`src/rtl/kd_tree_pkg.sv`:
```
// kd_tree_pkg
// Shared definitions for the k-d tree node array and its root controller:
// bus widths, the command codes exchanged between tree levels, and the
// controller state enum.
package kd_tree_pkg;

  localparam int KD_DATA_W = 24;  // one packed 3x8-bit center
  localparam int KD_CMD_W  = 5;

  typedef logic [KD_CMD_W-1:0] cmd_t;

  localparam cmd_t CMD_NOP                      = 5'h00;
  localparam cmd_t CMD_CENTER_FILL              = 5'h01;
  localparam cmd_t CMD_CONFIGURE_SORT_AXIS      = 5'h02;
  localparam cmd_t CMD_RECEIVE_CENTER           = 5'h03;
  localparam cmd_t CMD_CENTER_FILL_DONE         = 5'h05;
  localparam cmd_t CMD_CONFIGURE_SORT_AXIS_DONE = 5'h07;
  localparam cmd_t CMD_BUSY                     = 5'h08;
  localparam cmd_t CMD_START_SORTING            = 5'h09;
  localparam cmd_t CMD_READY_TO_SORT            = 5'h0a;
  localparam cmd_t CMD_DNE                      = 5'h10;
  localparam cmd_t CMD_RST_DONE                 = 5'h1e;
  localparam cmd_t CMD_RST                      = 5'h1f;

  typedef enum logic [2:0] {
    IDLE = 3'd0,
    LOAD = 3'd1,
    TRST = 3'd2,
    FILL = 3'd3,
    CFG  = 3'd4,
    SORT = 3'd5
  } state_t;

endpackage

```
`src/rtl/kd_tree_root_ctrl_if.sv`:
```
// kd_tree_root_ctrl_if
// Bundles the host center stream and the root node's top-side ports.
//   center_valid/center_ready/center_data : host -> controller stream
//   command_to_root/data_to_root          : controller -> root node
//   command_from_root/data_from_root      : root node -> controller
// modport master: the controller side; modport slave: host + root side.
interface kd_tree_root_ctrl_if
  import kd_tree_pkg::*;
#(
  parameter int DATA_W = KD_DATA_W,
  parameter int CMD_W  = KD_CMD_W
);
  logic              center_valid;
  logic              center_ready;
  logic [DATA_W-1:0] center_data;
  logic [CMD_W-1:0]  command_to_root;
  logic [DATA_W-1:0] data_to_root;
  logic [CMD_W-1:0]  command_from_root;
  logic [DATA_W-1:0] data_from_root;

  modport master (
    input  center_valid, center_data, command_from_root, data_from_root,
    output center_ready, command_to_root, data_to_root
  );

  modport slave (
    output center_valid, center_data, command_from_root, data_from_root,
    input  center_ready, command_to_root, data_to_root
  );
endinterface

```
`src/rtl/kd_center_buffer.sv`:
```
// kd_center_buffer
// DEPTH x DATA_W center storage: one synchronous write port, one
// combinational read port. Storage is not reset; contents are only read
// after being written by the current load.
//   clk            : clock
//   we/waddr/wdata : write port
//   raddr/rdata    : combinational read port
module kd_center_buffer #(
  parameter int DATA_W = 24,
  parameter int DEPTH  = 16,
  parameter int AW     = $clog2(DEPTH)
) (
  input  logic              clk,
  input  logic              we,
  input  logic [AW-1:0]     waddr,
  input  logic [DATA_W-1:0] wdata,
  input  logic [AW-1:0]     raddr,
  output logic [DATA_W-1:0] rdata
);
  logic [DATA_W-1:0] mem_q [DEPTH];

  always_ff @(posedge clk) begin
    if (we) mem_q[waddr] <= wdata;
  end

  assign rdata = mem_q[raddr];
endmodule

```
`src/rtl/kd_tree_root_ctrl.sv`:
```
// kd_tree_root_ctrl
// Upstream sequencer for the k-d tree node array. Buffers host centers,
// then drives the root through reset, center fill, sort-axis configuration
// and sorting, and reports the root's final center.
//   clk, rst_n          : clock, async active-low reset
//   start               : one-cycle request, accepted only in IDLE
//   n_centers, axis     : job parameters, sampled on accepted start
//   bus (master)        : host center stream + root command/data ports
//   busy                : high outside IDLE
//   done                : one-cycle completion pulse
//   root_center         : root data captured at completion
//   error               : sticky; cleared by reset or next accepted start
// Optional feature: define KD_ROOT_CTRL_TIMEOUT_EN to add a watchdog that
// aborts TRST/FILL/CFG/SORT after MAX_WAIT cycles in one state.
//
// state | meaning
// IDLE  | waiting for start, driving nop
// LOAD  | accepting n_centers host beats into the buffer
// TRST  | driving rst until the root answers rst_done
// FILL  | streaming buffered centers, last first, until center_fill_done
// CFG   | driving configure_sort_axis until its done reply
// SORT  | one start_sorting cycle, then waiting for STABLE_CYCLES quiet replies
module kd_tree_root_ctrl
  import kd_tree_pkg::*;
#(
  parameter int DATA_W        = KD_DATA_W,
  parameter int CMD_W         = KD_CMD_W,
  parameter int MAX_CENTERS   = 16,
`ifdef KD_ROOT_CTRL_TIMEOUT_EN
  parameter int MAX_WAIT      = 1023,
`endif
  parameter int STABLE_CYCLES = 4
) (
  input  logic                                 clk,
  input  logic                                 rst_n,
  input  logic                                 start,
  input  logic [$clog2(MAX_CENTERS+1)-1:0]     n_centers,
  input  logic [1:0]                           axis,
  kd_tree_root_ctrl_if.master                  bus,
  output logic                                 busy,
  output logic                                 done,
  output logic [DATA_W-1:0]                    root_center,
  output logic                                 error
);
  localparam int CNT_W   = $clog2(MAX_CENTERS+1);
  localparam int IDX_W   = $clog2(MAX_CENTERS);
  localparam int QUIET_W = $clog2(STABLE_CYCLES+1);

  state_t              state_q, state_d;
  logic [CNT_W-1:0]    n_q, n_d, wr_idx_q, wr_idx_d;
  logic [IDX_W-1:0]    rd_idx_q, rd_idx_d, rd_addr;
  logic [1:0]          axis_q, axis_d;
  logic [QUIET_W-1:0]  quiet_q, quiet_d;
  logic [CMD_W-1:0]    cmd_q, cmd_d;
  logic [DATA_W-1:0]   data_q, data_d, rc_q, rc_d, buf_rdata;
  logic                ready_q, ready_d, busy_q, busy_d, done_q, done_d, err_q, err_d;
  logic                buf_we;
  cmd_t                reply;

`ifdef KD_ROOT_CTRL_TIMEOUT_EN
  localparam int WAIT_W = $clog2(MAX_WAIT+1);
  logic [WAIT_W-1:0]   wait_q, wait_d;
  logic                watched;
`endif

  assign reply = bus.command_from_root;

  kd_center_buffer #(.DATA_W(DATA_W), .DEPTH(MAX_CENTERS), .AW(IDX_W)) u_buf (
    .clk   (clk),
    .we    (buf_we),
    .waddr (wr_idx_q[IDX_W-1:0]),
    .wdata (bus.center_data),
    .raddr (rd_addr),
    .rdata (buf_rdata)
  );

  always_comb begin
    state_d  = state_q;
    n_d      = n_q;
    axis_d   = axis_q;
    wr_idx_d = wr_idx_q;
    rd_idx_d = rd_idx_q;
    quiet_d  = quiet_q;
    cmd_d    = cmd_q;
    data_d   = data_q;
    ready_d  = ready_q;
    done_d   = 1'b0;
    err_d    = err_q;
    rc_d     = rc_q;
    buf_we   = 1'b0;
    rd_addr  = rd_idx_q;

    case (state_q)
      IDLE: begin
        if (start) begin
          if (n_centers == '0 || n_centers > CNT_W'(MAX_CENTERS)) begin
            err_d = 1'b1;
          end else begin
            n_d      = n_centers;
            axis_d   = axis;
            err_d    = 1'b0;
            wr_idx_d = '0;
            ready_d  = 1'b1;
            state_d  = LOAD;
          end
        end
      end
      LOAD: begin
        if (bus.center_valid && ready_q) begin
          buf_we   = 1'b1;
          wr_idx_d = wr_idx_q + 1'b1;
          if (wr_idx_d == n_q) begin
            ready_d = 1'b0;
            cmd_d   = CMD_RST;
            data_d  = '0;
            state_d = TRST;
          end
        end
      end
      TRST: begin
        if (reply == CMD_RST_DONE) begin
          // Fill starts with the last-loaded center so the first one ends up deepest.
          rd_addr  = IDX_W'(n_q - 1'b1);
          rd_idx_d = rd_addr;
          data_d   = buf_rdata;
          cmd_d    = CMD_CENTER_FILL;
          state_d  = FILL;
        end
      end
      FILL: begin
        if (reply == CMD_CENTER_FILL_DONE) begin
          cmd_d   = CMD_CONFIGURE_SORT_AXIS;
          data_d  = DATA_W'(axis_q);
          state_d = CFG;
        end else begin
          // The tree shifts one word per cycle: step every cycle, park at 0.
          rd_addr  = (rd_idx_q == '0) ? '0 : rd_idx_q - 1'b1;
          rd_idx_d = rd_addr;
          data_d   = buf_rdata;
        end
      end
      CFG: begin
        if (reply == CMD_CONFIGURE_SORT_AXIS_DONE) begin
          cmd_d   = CMD_START_SORTING;
          data_d  = DATA_W'(axis_q);
          quiet_d = '0;
          state_d = SORT;
        end
      end
      SORT: begin
        cmd_d  = CMD_NOP;
        data_d = '0;
        if (reply == CMD_READY_TO_SORT) begin
          if (quiet_q == QUIET_W'(STABLE_CYCLES-1)) begin
            done_d  = 1'b1;
            rc_d    = bus.data_from_root;
            state_d = IDLE;
          end else begin
            quiet_d = quiet_q + 1'b1;
          end
        end else begin
          quiet_d = '0;
        end
      end
      default: begin
        cmd_d   = CMD_NOP;
        data_d  = '0;
        state_d = IDLE;
      end
    endcase

`ifdef KD_ROOT_CTRL_TIMEOUT_EN
    watched = (state_q == TRST) || (state_q == FILL) || (state_q == CFG) || (state_q == SORT);
    if (watched && wait_q == WAIT_W'(MAX_WAIT-1)) begin
      err_d   = 1'b1;
      done_d  = 1'b0;
      rc_d    = rc_q;
      cmd_d   = CMD_NOP;
      data_d  = '0;
      state_d = IDLE;
    end
`endif

    // The root must exist; a dne reply anywhere in a job aborts it.
    if (state_q != IDLE && reply == CMD_DNE) begin
      err_d   = 1'b1;
      done_d  = 1'b0;
      rc_d    = rc_q;
      buf_we  = 1'b0;
      ready_d = 1'b0;
      cmd_d   = CMD_NOP;
      data_d  = '0;
      state_d = IDLE;
    end

`ifdef KD_ROOT_CTRL_TIMEOUT_EN
    if (state_d != state_q || state_d == IDLE || state_d == LOAD) wait_d = '0;
    else wait_d = wait_q + 1'b1;
`endif

    busy_d = (state_d != IDLE);
  end

  always_ff @(posedge clk or negedge rst_n) begin
    if (!rst_n) begin
      state_q  <= IDLE;
      n_q      <= '0;
      axis_q   <= '0;
      wr_idx_q <= '0;
      rd_idx_q <= '0;
      quiet_q  <= '0;
      cmd_q    <= CMD_NOP;
      data_q   <= '0;
      ready_q  <= 1'b0;
      busy_q   <= 1'b0;
      done_q   <= 1'b0;
      err_q    <= 1'b0;
      rc_q     <= '0;
    end else begin
      state_q  <= state_d;
      n_q      <= n_d;
      axis_q   <= axis_d;
      wr_idx_q <= wr_idx_d;
      rd_idx_q <= rd_idx_d;
      quiet_q  <= quiet_d;
      cmd_q    <= cmd_d;
      data_q   <= data_d;
      ready_q  <= ready_d;
      busy_q   <= busy_d;
      done_q   <= done_d;
      err_q    <= err_d;
      rc_q     <= rc_d;
    end
  end

`ifdef KD_ROOT_CTRL_TIMEOUT_EN
  always_ff @(posedge clk or negedge rst_n) begin
    if (!rst_n) wait_q <= '0;
    else        wait_q <= wait_d;
  end
`endif

  assign bus.command_to_root = cmd_q;
  assign bus.data_to_root    = data_q;
  assign bus.center_ready    = ready_q;
  assign busy                = busy_q;
  assign done                = done_q;
  assign root_center         = rc_q;
  assign error               = err_q;
endmodule

```
`src/flat_wrapper.sv`:
```
// flat-port wrapper written by rule: the top's interface ports become plain ports
module kd_tree_root_ctrl_flat import kd_tree_pkg::*;
#(
  parameter int DATA_W        = KD_DATA_W,
  parameter int CMD_W         = KD_CMD_W,
  parameter int MAX_CENTERS   = 16,

  parameter int STABLE_CYCLES = 4
)
  (clk, rst_n, start, n_centers, axis, busy, done, root_center, error, bus_center_valid, bus_center_data, bus_command_from_root, bus_data_from_root, bus_center_ready, bus_command_to_root, bus_data_to_root);
  kd_tree_root_ctrl_if #(.DATA_W(DATA_W), .CMD_W(CMD_W)) bus_i ();
  input  logic clk;
  input  logic rst_n;
  input  logic start;
  input  logic [$clog2(MAX_CENTERS+1)-1:0] n_centers;
  input  logic [1:0] axis;
  output logic busy;
  output logic done;
  output logic [DATA_W-1:0] root_center;
  output logic error;
  input wire logic [$bits(bus_i.center_valid)-1:0] bus_center_valid;
  input wire logic [$bits(bus_i.center_data)-1:0] bus_center_data;
  input wire logic [$bits(bus_i.command_from_root)-1:0] bus_command_from_root;
  input wire logic [$bits(bus_i.data_from_root)-1:0] bus_data_from_root;
  output wire logic [$bits(bus_i.center_ready)-1:0] bus_center_ready;
  output wire logic [$bits(bus_i.command_to_root)-1:0] bus_command_to_root;
  output wire logic [$bits(bus_i.data_to_root)-1:0] bus_data_to_root;
  assign bus_i.center_valid = bus_center_valid;
  assign bus_i.center_data = bus_center_data;
  assign bus_i.command_from_root = bus_command_from_root;
  assign bus_i.data_from_root = bus_data_from_root;
  assign bus_center_ready = bus_i.center_ready;
  assign bus_command_to_root = bus_i.command_to_root;
  assign bus_data_to_root = bus_i.data_to_root;
  kd_tree_root_ctrl #(.DATA_W(DATA_W), .CMD_W(CMD_W), .MAX_CENTERS(MAX_CENTERS), .STABLE_CYCLES(STABLE_CYCLES)) u_core (.clk(clk), .rst_n(rst_n), .start(start), .n_centers(n_centers), .axis(axis), .bus(bus_i), .busy(busy), .done(done), .root_center(root_center), .error(error));
endmodule
```
`config.mk`:
```
export PLATFORM = ihp-sg13g2
export DESIGN_NAME = kd_tree_root_ctrl_flat
export DESIGN_NICKNAME = d
export VERILOG_FILES = /design/src/rtl/kd_tree_pkg.sv /design/src/rtl/kd_tree_root_ctrl_if.sv /design/src/rtl/kd_center_buffer.sv /design/src/rtl/kd_tree_root_ctrl.sv /design/src/flat_wrapper.sv
export SDC_FILE = /design/constraint.sdc
export NUM_CORES = 1
export LEC_CHECK = 0
export BUFFER_PORTS_ARGS = -buffer_cell sg13g2_buf_2
export CAP_MARGIN = 20
export CORE_MARGIN = 22
export CORE_UTILIZATION = 65
export DETAILED_ROUTE_END_ITERATION = 10
export GPL_ROUTABILITY_DRIVEN = 0
export PLACE_DENSITY_LB_ADDON = 0.15
export SLEW_MARGIN = 20
export SYNTH_ARGS = -nofsm -noshare
export SYNTH_HDL_FRONTEND = slang
export SYNTH_SLANG_ARGS = --single-unit
```
`constraint.sdc`:
```
create_clock -name clk -period 3.8 [get_ports clk]
set_input_delay 0.19 -clock clk [delete_from_list [all_inputs] [get_ports clk]]
set_output_delay 0.19 -clock clk [all_outputs]
set_load 0.01 [all_outputs]
```
# --- Yosys cells after proc, flatten, opt, wreduce, memory -nomap -nowiden ---
# Memories as Yosys holds them, arrays and structs flattened.
# Cells that the tools add are included.
word_totals:
  ram_bits: 384
  regBits: 79
  elab_cells: 123
  input_bits: 64
  out_inout_bits: 57
  memories: 1
memory_table:
  columns: ["memory", "words", "width", "rd", "rd_ports_with_merged_regs", "write_ports", "line_no", "text"]
  rows:
  - ["u_core.u_buf.mem_q", 16, 24, 1, 0, 1, "kd_center_buffer.sv:20", "logic [DATA_W-1:0] mem_q [DEPTH];"]
op_classes:
  n_reduce_logical: 21
  mux: 56
  n_eq_ne: 25
  n_addsub: 4
  bitwise_logic: 2
  order_cmp: 1
op_table:
  columns: ["operator", "count"]
  rows:
  - ["two-way mux 24 bit", 6]
  - ["case mux 24 bit (5 select lines)", 1]
  - ["two-way mux 5 bit", 9]
  - ["two-way mux 3 bit", 13]
  - ["case mux 5 bit (5 select lines)", 1]
  - ["two-way mux 1 bit", 18]
  - ["case mux 3 bit (6 select lines)", 1]
  - ["inequality test 3 x 1 -> 1 bit, second input constant", 5]
  - ["two-way mux 4 bit", 3]
  - ["== test 5 x 3 -> 1 bit, second input constant", 2]
  - ["== test 5 bit, second input constant", 2]
  - ["case mux 5 bit (2 select lines)", 1]
  - ["AND reduction 5 bit", 2]
  - ["== test 3 x 2 -> 1 bit, second input constant", 3]
  - ["nonzero test 3 bit", 3]
  - ["case mux 4 bit (2 select lines)", 1]
  - ["AND reduction 4 bit", 2]
  - ["nonzero test 2 bit", 4]
  - ["subtractor 4 x 1 -> 4 bit, second input constant", 2]
  - ["== test 3 bit, second input constant", 2]
  - ["inequality test 2 x 1 -> 1 bit, second input constant", 3]
  - ["inequality test 3 bit, second input constant", 2]
  - ["case mux 3 bit (2 select lines)", 1]
  - ["AND reduction 3 bit", 2]
  - ["17 further kinds", 20]

# --- Longest topological paths before layout ---
# Gate-level depths: netlist (run 1).
# An unclocked memory read counts as a cell.
logic_depth:
  ltp_word: 8
  depth_mapped: 14
  ltp_nobuf: 9

# --- Modules after synthesis ---
# A second synthesis (run 1) with hierarchy kept.
hier_totals:
  hier_cells: 1431
  area_unflattened_um2: 39198.2
modules_own_cells:
  columns: ["mod", "area_per_inst_um2", "n_inst", "cells_per_inst"]
  rows:
  - ["kd_center_buffer", 32298.1, 1, 1096]
  - ["kd_tree_root_ctrl", 6900.0, 1, 335]

# --- Least setup slack after synthesis (run 1) ---
# No wires, ideal clock.
synth_path:
  path_type: "input -> register"
  start: "in bus_command_from_root[3]"
  end: "reg u_core.data_q[22] (netlist: u_core.bus.data_to_root[22])"
  required_ps: 3675
  path_slack_ps: 2152
  path_buffers: 4
  cell_stages: 12
  arrival_ps: 1523
  setup_time_ps: 125
  path_cell_list: "or2_1 > buf_2 > or3_1 > buf_4 > a221oi_1 > nor3_2 > inv_2 > buf_4 > buf_4 > mux4_1 > a22oi_1 > nand3_1"
synth_via:
  elab_chain_cells: 7
  elab_cells_between_ends: 19
  classes_between: "eq/ne (9); mux (7); reduce/logical (2); memory (1)"
synth_lines:
  columns: ["element", "line_no", "text"]
  rows:
  - ["start, declared", "flat_wrapper.sv:23", "input wire logic [$bits(bus_i.command_from_root)-1:0] bus_command_from_root;"]
  - ["== test 5 x 3 -> 1 bit / == test 5 bit (equally long branches)", "kd_tree_root_ctrl.sv:131, kd_tree_root_ctrl.sv:121", null]
  - ["two-way mux 4 bit (on tied branches)", "kd_tree_root_ctrl.sv:131, kd_tree_root_ctrl.sv:121", null]
  - ["case mux 4 bit (2 select lines)", "kd_tree_root_ctrl.sv:93", "case (state_q)"]
  - ["memory read (16 x 24 bit)", null, null]
  - ["two-way mux 24 bit (on tied branches)", "kd_tree_root_ctrl.sv:131, kd_tree_root_ctrl.sv:121", null]
  - ["case mux 24 bit (5 select lines)", "kd_tree_root_ctrl.sv:93", null]
  - ["two-way mux 24 bit", "kd_tree_root_ctrl.sv:185", "if (state_q != IDLE && reply == CMD_DNE) begin"]
  - ["end signal, assigned", "kd_tree_root_ctrl.sv:227", "data_q <= data_d;"]
  - ["end, declared", "kd_tree_root_ctrl.sv:55", "logic [DATA_W-1:0] data_q, data_d, rc_q, rc_d, buf_rdata;"]
# Parallel ways exist; a longest one is shown, timed or not. The select of a mux whose other input is x is not followed.
# A chain may end at the register's enable or synchronous reset.

# --- Worst setup path after layout (run 1) ---
layout_path:
  start: "reg u_core.state_q[2]"
  end: "reg u_core.data_q[7] (netlist: u_core.bus.data_to_root[7])"
layout_via:
  elab_chain_cells: 6
  elab_cells_between_ends: 19
  classes_between: "eq/ne (9); mux (5); reduce/logical (4); memory (1)"
layout_lines:
  columns: ["element", "line_no", "text"]
  rows:
  - ["start, declared", "kd_tree_root_ctrl.sv:49", "state_t state_q, state_d;"]
  - ["start signal, assigned", "kd_tree_root_ctrl.sv:220", "state_q <= state_d;"]
  - ["== test 3 x 2 -> 1 bit", "kd_tree_root_ctrl.sv:93", null]
  - ["case mux 4 bit (2 select lines)", "kd_tree_root_ctrl.sv:93", null]
  - ["memory read (16 x 24 bit)", null, null]
  - ["two-way mux 24 bit (on tied branches)", "kd_tree_root_ctrl.sv:131, kd_tree_root_ctrl.sv:121", null]
  - ["case mux 24 bit (5 select lines)", "kd_tree_root_ctrl.sv:93", null]
  - ["two-way mux 24 bit", "kd_tree_root_ctrl.sv:185", null]
# Parallel ways exist; a longest one is shown, timed or not. The select of a mux whose other input is x is not followed.

==> results.md, run 1 <==
- RSZ-0062 raised after global routing: false
- GR Util All Layers: 0.110
- Top cell type by total area after synthesis: dfrbpq_1
- Max-fanout violation count: 1
- Cell variety after synth: 39
- Main flop type after synthesis: dfrbpq_1
- First-pass GRT wire length: 109,000 um
- Syn-to-layout area delta: 18.6%
- Worst setup path class: register to register
- Clock Skew: 0.0178 ns
- Final Core Density: 0.785
- Antenna viol nets, final: 0
- CP startpoint: u_core.state_q[2]
- Post-CTS setup buffer count: 0
- Count of final hold-check violations: 0
- Vias in the first global route: 14,500
- Iteration-0 DRC Markers: 665
- Dpl hpwl: 51,900 um
- Vias per inst: 6.21
- Antenna Diode Count: 0
- Worst Path Required: 4.06 ns
- Fin. max-slew vios: 0
- Top cells by count, synth: mux2_1, dfrbpq_1, a22oi_1
- Largest net degree at the start of global routing: 17
- Worst R2R Path Depth: 11
- CTS buffer count: 75
- Core area: 59,600 um2
- Initial Utilization: 0.662
- Post-synthesis area per instance: 25.7 um2
- Slew HR: 0.677
- GRT overflow: 0
- Initial antenna violation count: 0
- P_leak: 1170 nW
- WP data arrival: 2.87 ns
- Register area: 22,600 um2
- DRC: 0
- Die span in x: 290 um
- Final count of negative-setup-slack endpoints: 0
- Clk Latency, worst-skew pair: 0.40 ns
- Startpoint types: register
- Syn Inst Count: 1,537
- CP max FO: 8
- VDD IR-drop max: 4710 uV
- 1st-pass router iterations: 5
- Period minus WS final: 2.61 ns
- Max Root-Sink Buffers: 3
- Yosys reg bits: 462
- Most frequent cell after synthesis: mux2_1
- R2R setup slack: 1.19 ns
- Taps Inserted: 0
- Area of the multi-input gates: 14,500 um2
- H-tree levels: 4
- Hold buffer count at cts: 47
- Clk slew on worst S/H paths: 0.03 ns
- Register area share after synthesis: 0.574
- Die Y: 290 um
- Final worst-path cycle share: 0.687
- Syn. warnings: 1
- Share of cells above drive strength 1: 0.102
- Vias after detailed routing: 13,500
- Endpoint type of the worst setup path: register
- Die ar.: 84,300 um2
- Power Dens Cells: 341 nW/um2
- Row cnt: 64
- Root Driver: buf_8
- Routed wire per std cell: 32.9 um
- Worst r2r src: u_core.state_q[2]
- Fillers: 2,111
- Worst reg2reg path endpoint: u_core.bus.data_to_root[7]
- I/O Pins: 121
- Failing checks: max-fanout violations
- Worst slew pin tran: 0.809 ns
- Hold crit path type: input pin to asynchronous set/reset pin
- Status: finished, violations left
- Tot Pwr: 16.0 mW
- Max-cap violations: 0
- Ranking of synthesized cells by area: dfrbpq_1, mux2_1, mux4_1
- Sink Count: 462
- Port Buf Inserts: 120
- Final net count: 2,230
- Synth top area share: 0.574
- Mapped Area: 39,500 um2
- CTS tree: done
- Total Neg Setup Slack: 0 ns
- Routed WL: 71,500 um
- Fmax: 0.383 GHz
- CTS resizes: 0
## layer usage
metal | vias to the layer above | routed length (um) | global-route usage | part of all wire
Metal1 | 6866 | - | - | -
Metal3 | 257 | 32500 | 0.179 | 0.45
Metal5 | - | 2 | 0 | 0.000028
Metal4 | 4 | 1510 | 0.00163 | 0.021
Metal2 | 6358 | 37400 | 0.268 | 0.52
## through the flow
| stage | setup slack (ns) | instances | hold slack (ns) | area (um2) |
|---|---|---|---|---|
| after floorplan | 2.15 | 1920 | 0.252 | 42200 |
| after global placement | 1.25 | 2041 | 0.262 | 42300 |
| after detailed placement | 1.18 | 2041 | 0.282 | 42300 |
| after CTS | 1.18 | 2170 | 0.00152 | 46800 |
| after global routing | 0.906 | 2171 | 0.00624 | 46800 |
| final | 1.19 | 2171 | 0.0270 | 46800 |
## area by class of cell
class                      instances  area share
sequential                       462       0.484
clock inverter                     1    0.000155
multi-input combinational        883       0.309
tie                              384      0.0596
inverter                          18     0.00233
timing repair buffer             342      0.0670
clock buffer                      81      0.0781
## critical path, stage by stage, from the launching register on
cell      delay (ns)
dfrbpq_1        0.21
buf_1           0.13
nand2b_1        0.17
nor4_2          0.21
nor2b_1         0.08
a221oi_1        0.58
and3_1          0.29
buf_1           0.21
buf_1           0.26
a22oi_1         0.15
a21o_1          0.14
nand3_1         0.04
## flip-flops by register name, summed over array words and instances (netlist names)
signal                      cells
u_core.u_buf.mem_q            384
u_core.root_center             24
u_core.n_q                      5
u_core.error                    1
u_core.rd_idx_q                 4
u_core.state_q                  3
u_core.bus.command_to_root      4
u_core.busy                     1
u_core.axis_q                   2
u_core.bus.data_to_root        24
u_core.done                     1
u_core.quiet_q                  3
u_core.bus.center_ready         1
u_core.wr_idx_q                 5
## report_power, final
part / internal (mW) / switching, mW
clock network: 3.08 / 1.47
logic: 1.70 / 1.29
registers: 8.03 / 0.396
total: 12.8 / 3.15
## placed cells by master, fill, tap and decap left out, types with 4 or more instances in the layout
| cell type | synthesis | routed |
|---|---|---|
| buf_1 | 65 | 174 |
| mux4_1 | 49 | 49 |
| nand2b_1 | 10 | 10 |
| a21oi_1 | 9 | 9 |
| dlygate4sd3_1 | 0 | 48 |
| nand3b_1 | 6 | 6 |
| nor4_1 | 7 | 7 |
| or3_1 | 6 | 6 |
| nand2_1 | 40 | 40 |
| nand4_1 | 7 | 7 |
| a22oi_1 | 71 | 71 |
| buf_2 | 46 | 120 |
| inv_2 | 3 | 4 |
| nor3_2 | 7 | 7 |
| buf_16 | 8 | 80 |
| o21ai_1 | 17 | 17 |
| a221oi_1 | 5 | 5 |
| nor3_1 | 6 | 6 |
| xnor2_1 | 6 | 6 |
| dfrbpq_1 | 462 | 462 |
| inv_1 | 14 | 14 |
| xor2_1 | 4 | 4 |
| mux2_1 | 513 | 513 |
| nor2b_1 | 8 | 8 |
| nor2_1 | 29 | 29 |
| a21o_1 | 29 | 29 |
| or2_1 | 7 | 7 |
| tiehi | 1 | 384 |
| nand3_1 | 30 | 30 |
## worst max path at each step
stage	endpoint	cells after the start
after floorplan	u_core.bus.data_to_root[22]	12
after global placement	u_core.bus.data_to_root[7]	11
after detailed placement	u_core.bus.data_to_root[7]	11
after CTS	u_core.bus.data_to_root[10]	11
after global routing	u_core.bus.data_to_root[7]	11
final	u_core.bus.data_to_root[7]	11
## kinds of logic after synthesis
group                  share of synthesized area
XOR/XNOR                                 0.00368
multiplexers                               0.283
AO/OA/AOI/OAI                             0.0367
other                                   0.000184
AND/OR/NAND/NOR                           0.0430
buffers and inverters                     0.0594
flip-flops                                 0.574
Power figures use the tool's default switching activity.
==> run 2, diff against run 1 <==
--- a/config.mk
+++ b/config.mk
@@ -8,7 +8,7 @@
 export BUFFER_PORTS_ARGS = -buffer_cell sg13g2_buf_2
 export CAP_MARGIN = 20
 export CORE_MARGIN = 22
-export CORE_UTILIZATION = 65
+export CORE_UTILIZATION = 60
 export DETAILED_ROUTE_END_ITERATION = 10
 export GPL_ROUTABILITY_DRIVEN = 0
 export PLACE_DENSITY_LB_ADDON = 0.15
==> constraint.sdc (replaced) <==
create_clock -name clk -period 2.45 [get_ports clk]
set_input_delay 0.1225 -clock clk [delete_from_list [all_inputs] [get_ports clk]]
set_output_delay 0.1225 -clock clk [all_outputs]
set_load 0.01 [all_outputs]
==> run 2 against run 1 <==
Net effect: the run still ends with max-fanout violations unresolved; sequential power rose by 55%; hold slack improved by 0.063 ns; critical path depth rose by 1; clock power rose by 55%.
==> results.md, run 2 (same netlist as run 1, synthesis figures left out) <==
- Hold crit path type: input pin to register
- Most frequent cells in the layout: mux2_1, dfrbpq_1, tiehi, buf_2, buf_1
- Die span in x: 300 um (+3.5%)
- CTS buffer count: 75 (unchanged)
- Metal3 wire length: 33,000 um (+1.5%)
- Worst path most repeated cell: buf_1
- Register name with the most flops: u_core.u_buf.mem_q
- I/O Pins: 121 (unchanged)
- Slowest CP cell: buf_1
- Final net count: 2,261 (+1.4%)
- DR top layer: Metal4
- Final count of negative-setup-slack endpoints: 0 (unchanged)
- CP Capture Point: u_core.bus.data_to_root[15]
- Wire length on Metal2: 38,800 um (+3.7%)
- Routed wire per std cell: 33.4 um (+1.5%)
- CP startpoint: u_core.state_q[0]
- Worst path top cell family by delay: buffers and inverters
- Max-cap violations: 0 (unchanged)
- Fmax: 0.464 GHz (+21%)
- Worst setup path class: register to register
- Core area: 64,900 um2 (+9.0%)
- Port Buf Inserts: 120 (unchanged)
- Sink Count: 462 (unchanged)
- Row cnt: 67 (+4.7%)
- Iteration-0 DRC Markers: 648 (-2.6%)
- Crit path depth: 12 (+1)
- CP max FO: 8 (unchanged)
- WP data arrival: 2.43 ns (-0.44 ns)
- 1st-pass router iterations: 4 (-1)
- Die Y: 300 um (+3.5%)
- Total Neg Setup Slack: 0 ns (unchanged)
- Final worst-path cycle share: 0.879 (+0.192)
- Commonest non-fill, non-tap cell in the layout: mux2_1
- RSZ-0062 raised after global routing: false
- Failing checks: max-fanout violations
- Vias per inst: 6.17 (-0.70%)
- Root Driver: buf_8
- VDD IR-drop max: 23,700 uV (+400%)
- Worst reg2reg path endpoint: u_core.bus.data_to_root[15]
- Number of flip-flops in the largest register: 384 (unchanged)
- Clk slew on worst S/H paths: 0.02 ns (about the same)
- CTS resizes: 0 (unchanged)
- Vias in the first global route: 14,600 (+1.1%)
- Worst R2R Path Depth: 12 (+1)
- Initial antenna violation count: 0 (unchanged)
- Power Dens Cells: 528 nW/um2 (+55%)
- Worst Path Required: 2.72 ns (-1.34 ns)
- Hold depth: 3
- Clock Skew: 0.00752 ns (-0.0103 ns)
- Taps Inserted: 0 (unchanged)
- H-tree levels: 4 (unchanged)
- Period minus WS final: 2.15 ns (-0.456 ns)
- Status: finished, violations left
- Max-fanout violation count: 1 (unchanged)
- P_leak: 1490 nW (+27%)
- Largest net degree at the start of global routing: 17 (unchanged)
- Fin. max-slew vios: 0 (unchanged)
- Slew HR: 0.791 (+0.113)
- Critical path buffer and inverter count: 5 (+2)
- Startpoint types: register
- Worst slew pin tran: 0.525 ns (-0.284 ns)
- Endpoint type of the worst setup path: register
- CTS tree: done
- Die ar.: 90,300 um2 (+7.0%)
- Worst r2r src: u_core.state_q[0]
- Dpl hpwl: 52,100 um (+0.40%)
- GRT overflow: 0 (unchanged)
- Critical-path cell list: buf_1, inv_1, nor4_1, a221oi_1, nand2_2, buf_4, buf_1, buf_1, mux2_1, a22oi_1, a21o_1, nand3_1
- R2R setup slack: 0.30 ns (-0.89 ns)
- WL Metal4: 1750 um (+16%)
- GR Util All Layers: 0.106 (-0.00362)
- Antenna viol nets, final: 0 (unchanged)
- First-pass GRT wire length: 111,000 um (+2.0%)
- Share of cells above drive strength 1: 0.121 (+0.0195)
- Antenna Diode Count: 0 (unchanged)
- Peak per-stage delay on the critical path: 0.26 ns (-0.32 ns)
- Routed WL: 73,600 um (+2.9%)
- Vias after detailed routing: 13,600 (+0.72%)
- Initial Utilization: 0.608 (-0.0545)
- Syn-to-layout area delta: 19.7%
- Count of final hold-check violations: 0 (unchanged)
- Max Root-Sink Buffers: 3 (unchanged)
- DRC: 0 (unchanged)
- Clk Latency, worst-skew pair: 0.40 ns (about the same)
- Final Core Density: 0.728 (-0.0578)
run 2: worst min path at each step:
stage               slack (ns)                         to               start
global route              0.07   u_core.u_buf.mem_q[7][2]  bus_center_data[2]
CTS                       0.05  u_core.u_buf.mem_q[11][2]  bus_center_data[2]
floorplan                 0.22           u_core.axis_q[0]               rst_n
detailed placement        0.27          u_core.quiet_q[2]   u_core.quiet_q[2]
global placement          0.27          u_core.quiet_q[2]   u_core.quiet_q[2]
finish                    0.09   u_core.u_buf.mem_q[1][2]  bus_center_data[2]
run 2: worst reg2reg max path: stages (launching register included):
cell	delay, ns
dfrbpq_1	0.24
buf_1	0.14
inv_1	0.06
nor4_1	0.17
a221oi_1	0.18
nand2_2	0.09
buf_4	0.15
buf_1	0.20
buf_1	0.26
mux2_1	0.21
a22oi_1	0.11
a21o_1	0.14
nand3_1	0.07
run 2: area by class of cell:
cell class              count  area (um2)
inverters                  18         109
clock inverters             1        7.26
fillers                  2525       17700
flip-flops and latches    462       22600
clock buffers              81        3650
tie cells                 384        2790
multi-input cells         883       14500
repair buffers            373        3580
run 2: power by group:
| group | switching, mW | internal, mW |
|---|---|---|
| sequential | 0.608 | 12.5 |
| clock | 2.26 | 4.77 |
| combinational | 2.12 | 2.72 |
| total | 4.99 | 19.9 |
run 2: through the flow:
step / cell area [um2] / cells / total power [mW] / worst slack, ns / hold WS (ns)
after detailed placement: 42700 / 2065 / 17.8 / 0.328 / 0.272
final: 47200 / 2202 / 24.9 / 0.296 / 0.0903
after floorplan: 42200 / 1920 / 17.2 / 0.870 / 0.220
after global placement: 42700 / 2065 / 17.7 / 0.380 / 0.269
after CTS: 47200 / 2202 / 25.0 / 0.274 / 0.0528
after global routing: 47200 / 2202 / 25.7 / 0.134 / 0.0746
run 2: metal layers:
metal | up-vias | GRT usage
Metal1 | 6909 | -
Metal2 | 6426 | 0.261
Metal3 | 247 | 0.171
Metal4 | 0 | 0.00320
Metal5 | - | 0
run 2: timing repair:
action,4_1_cts,5_1_grt
endpoints found under the hold margin,90,0
setup buffers,0,0
hold buffers,55,0
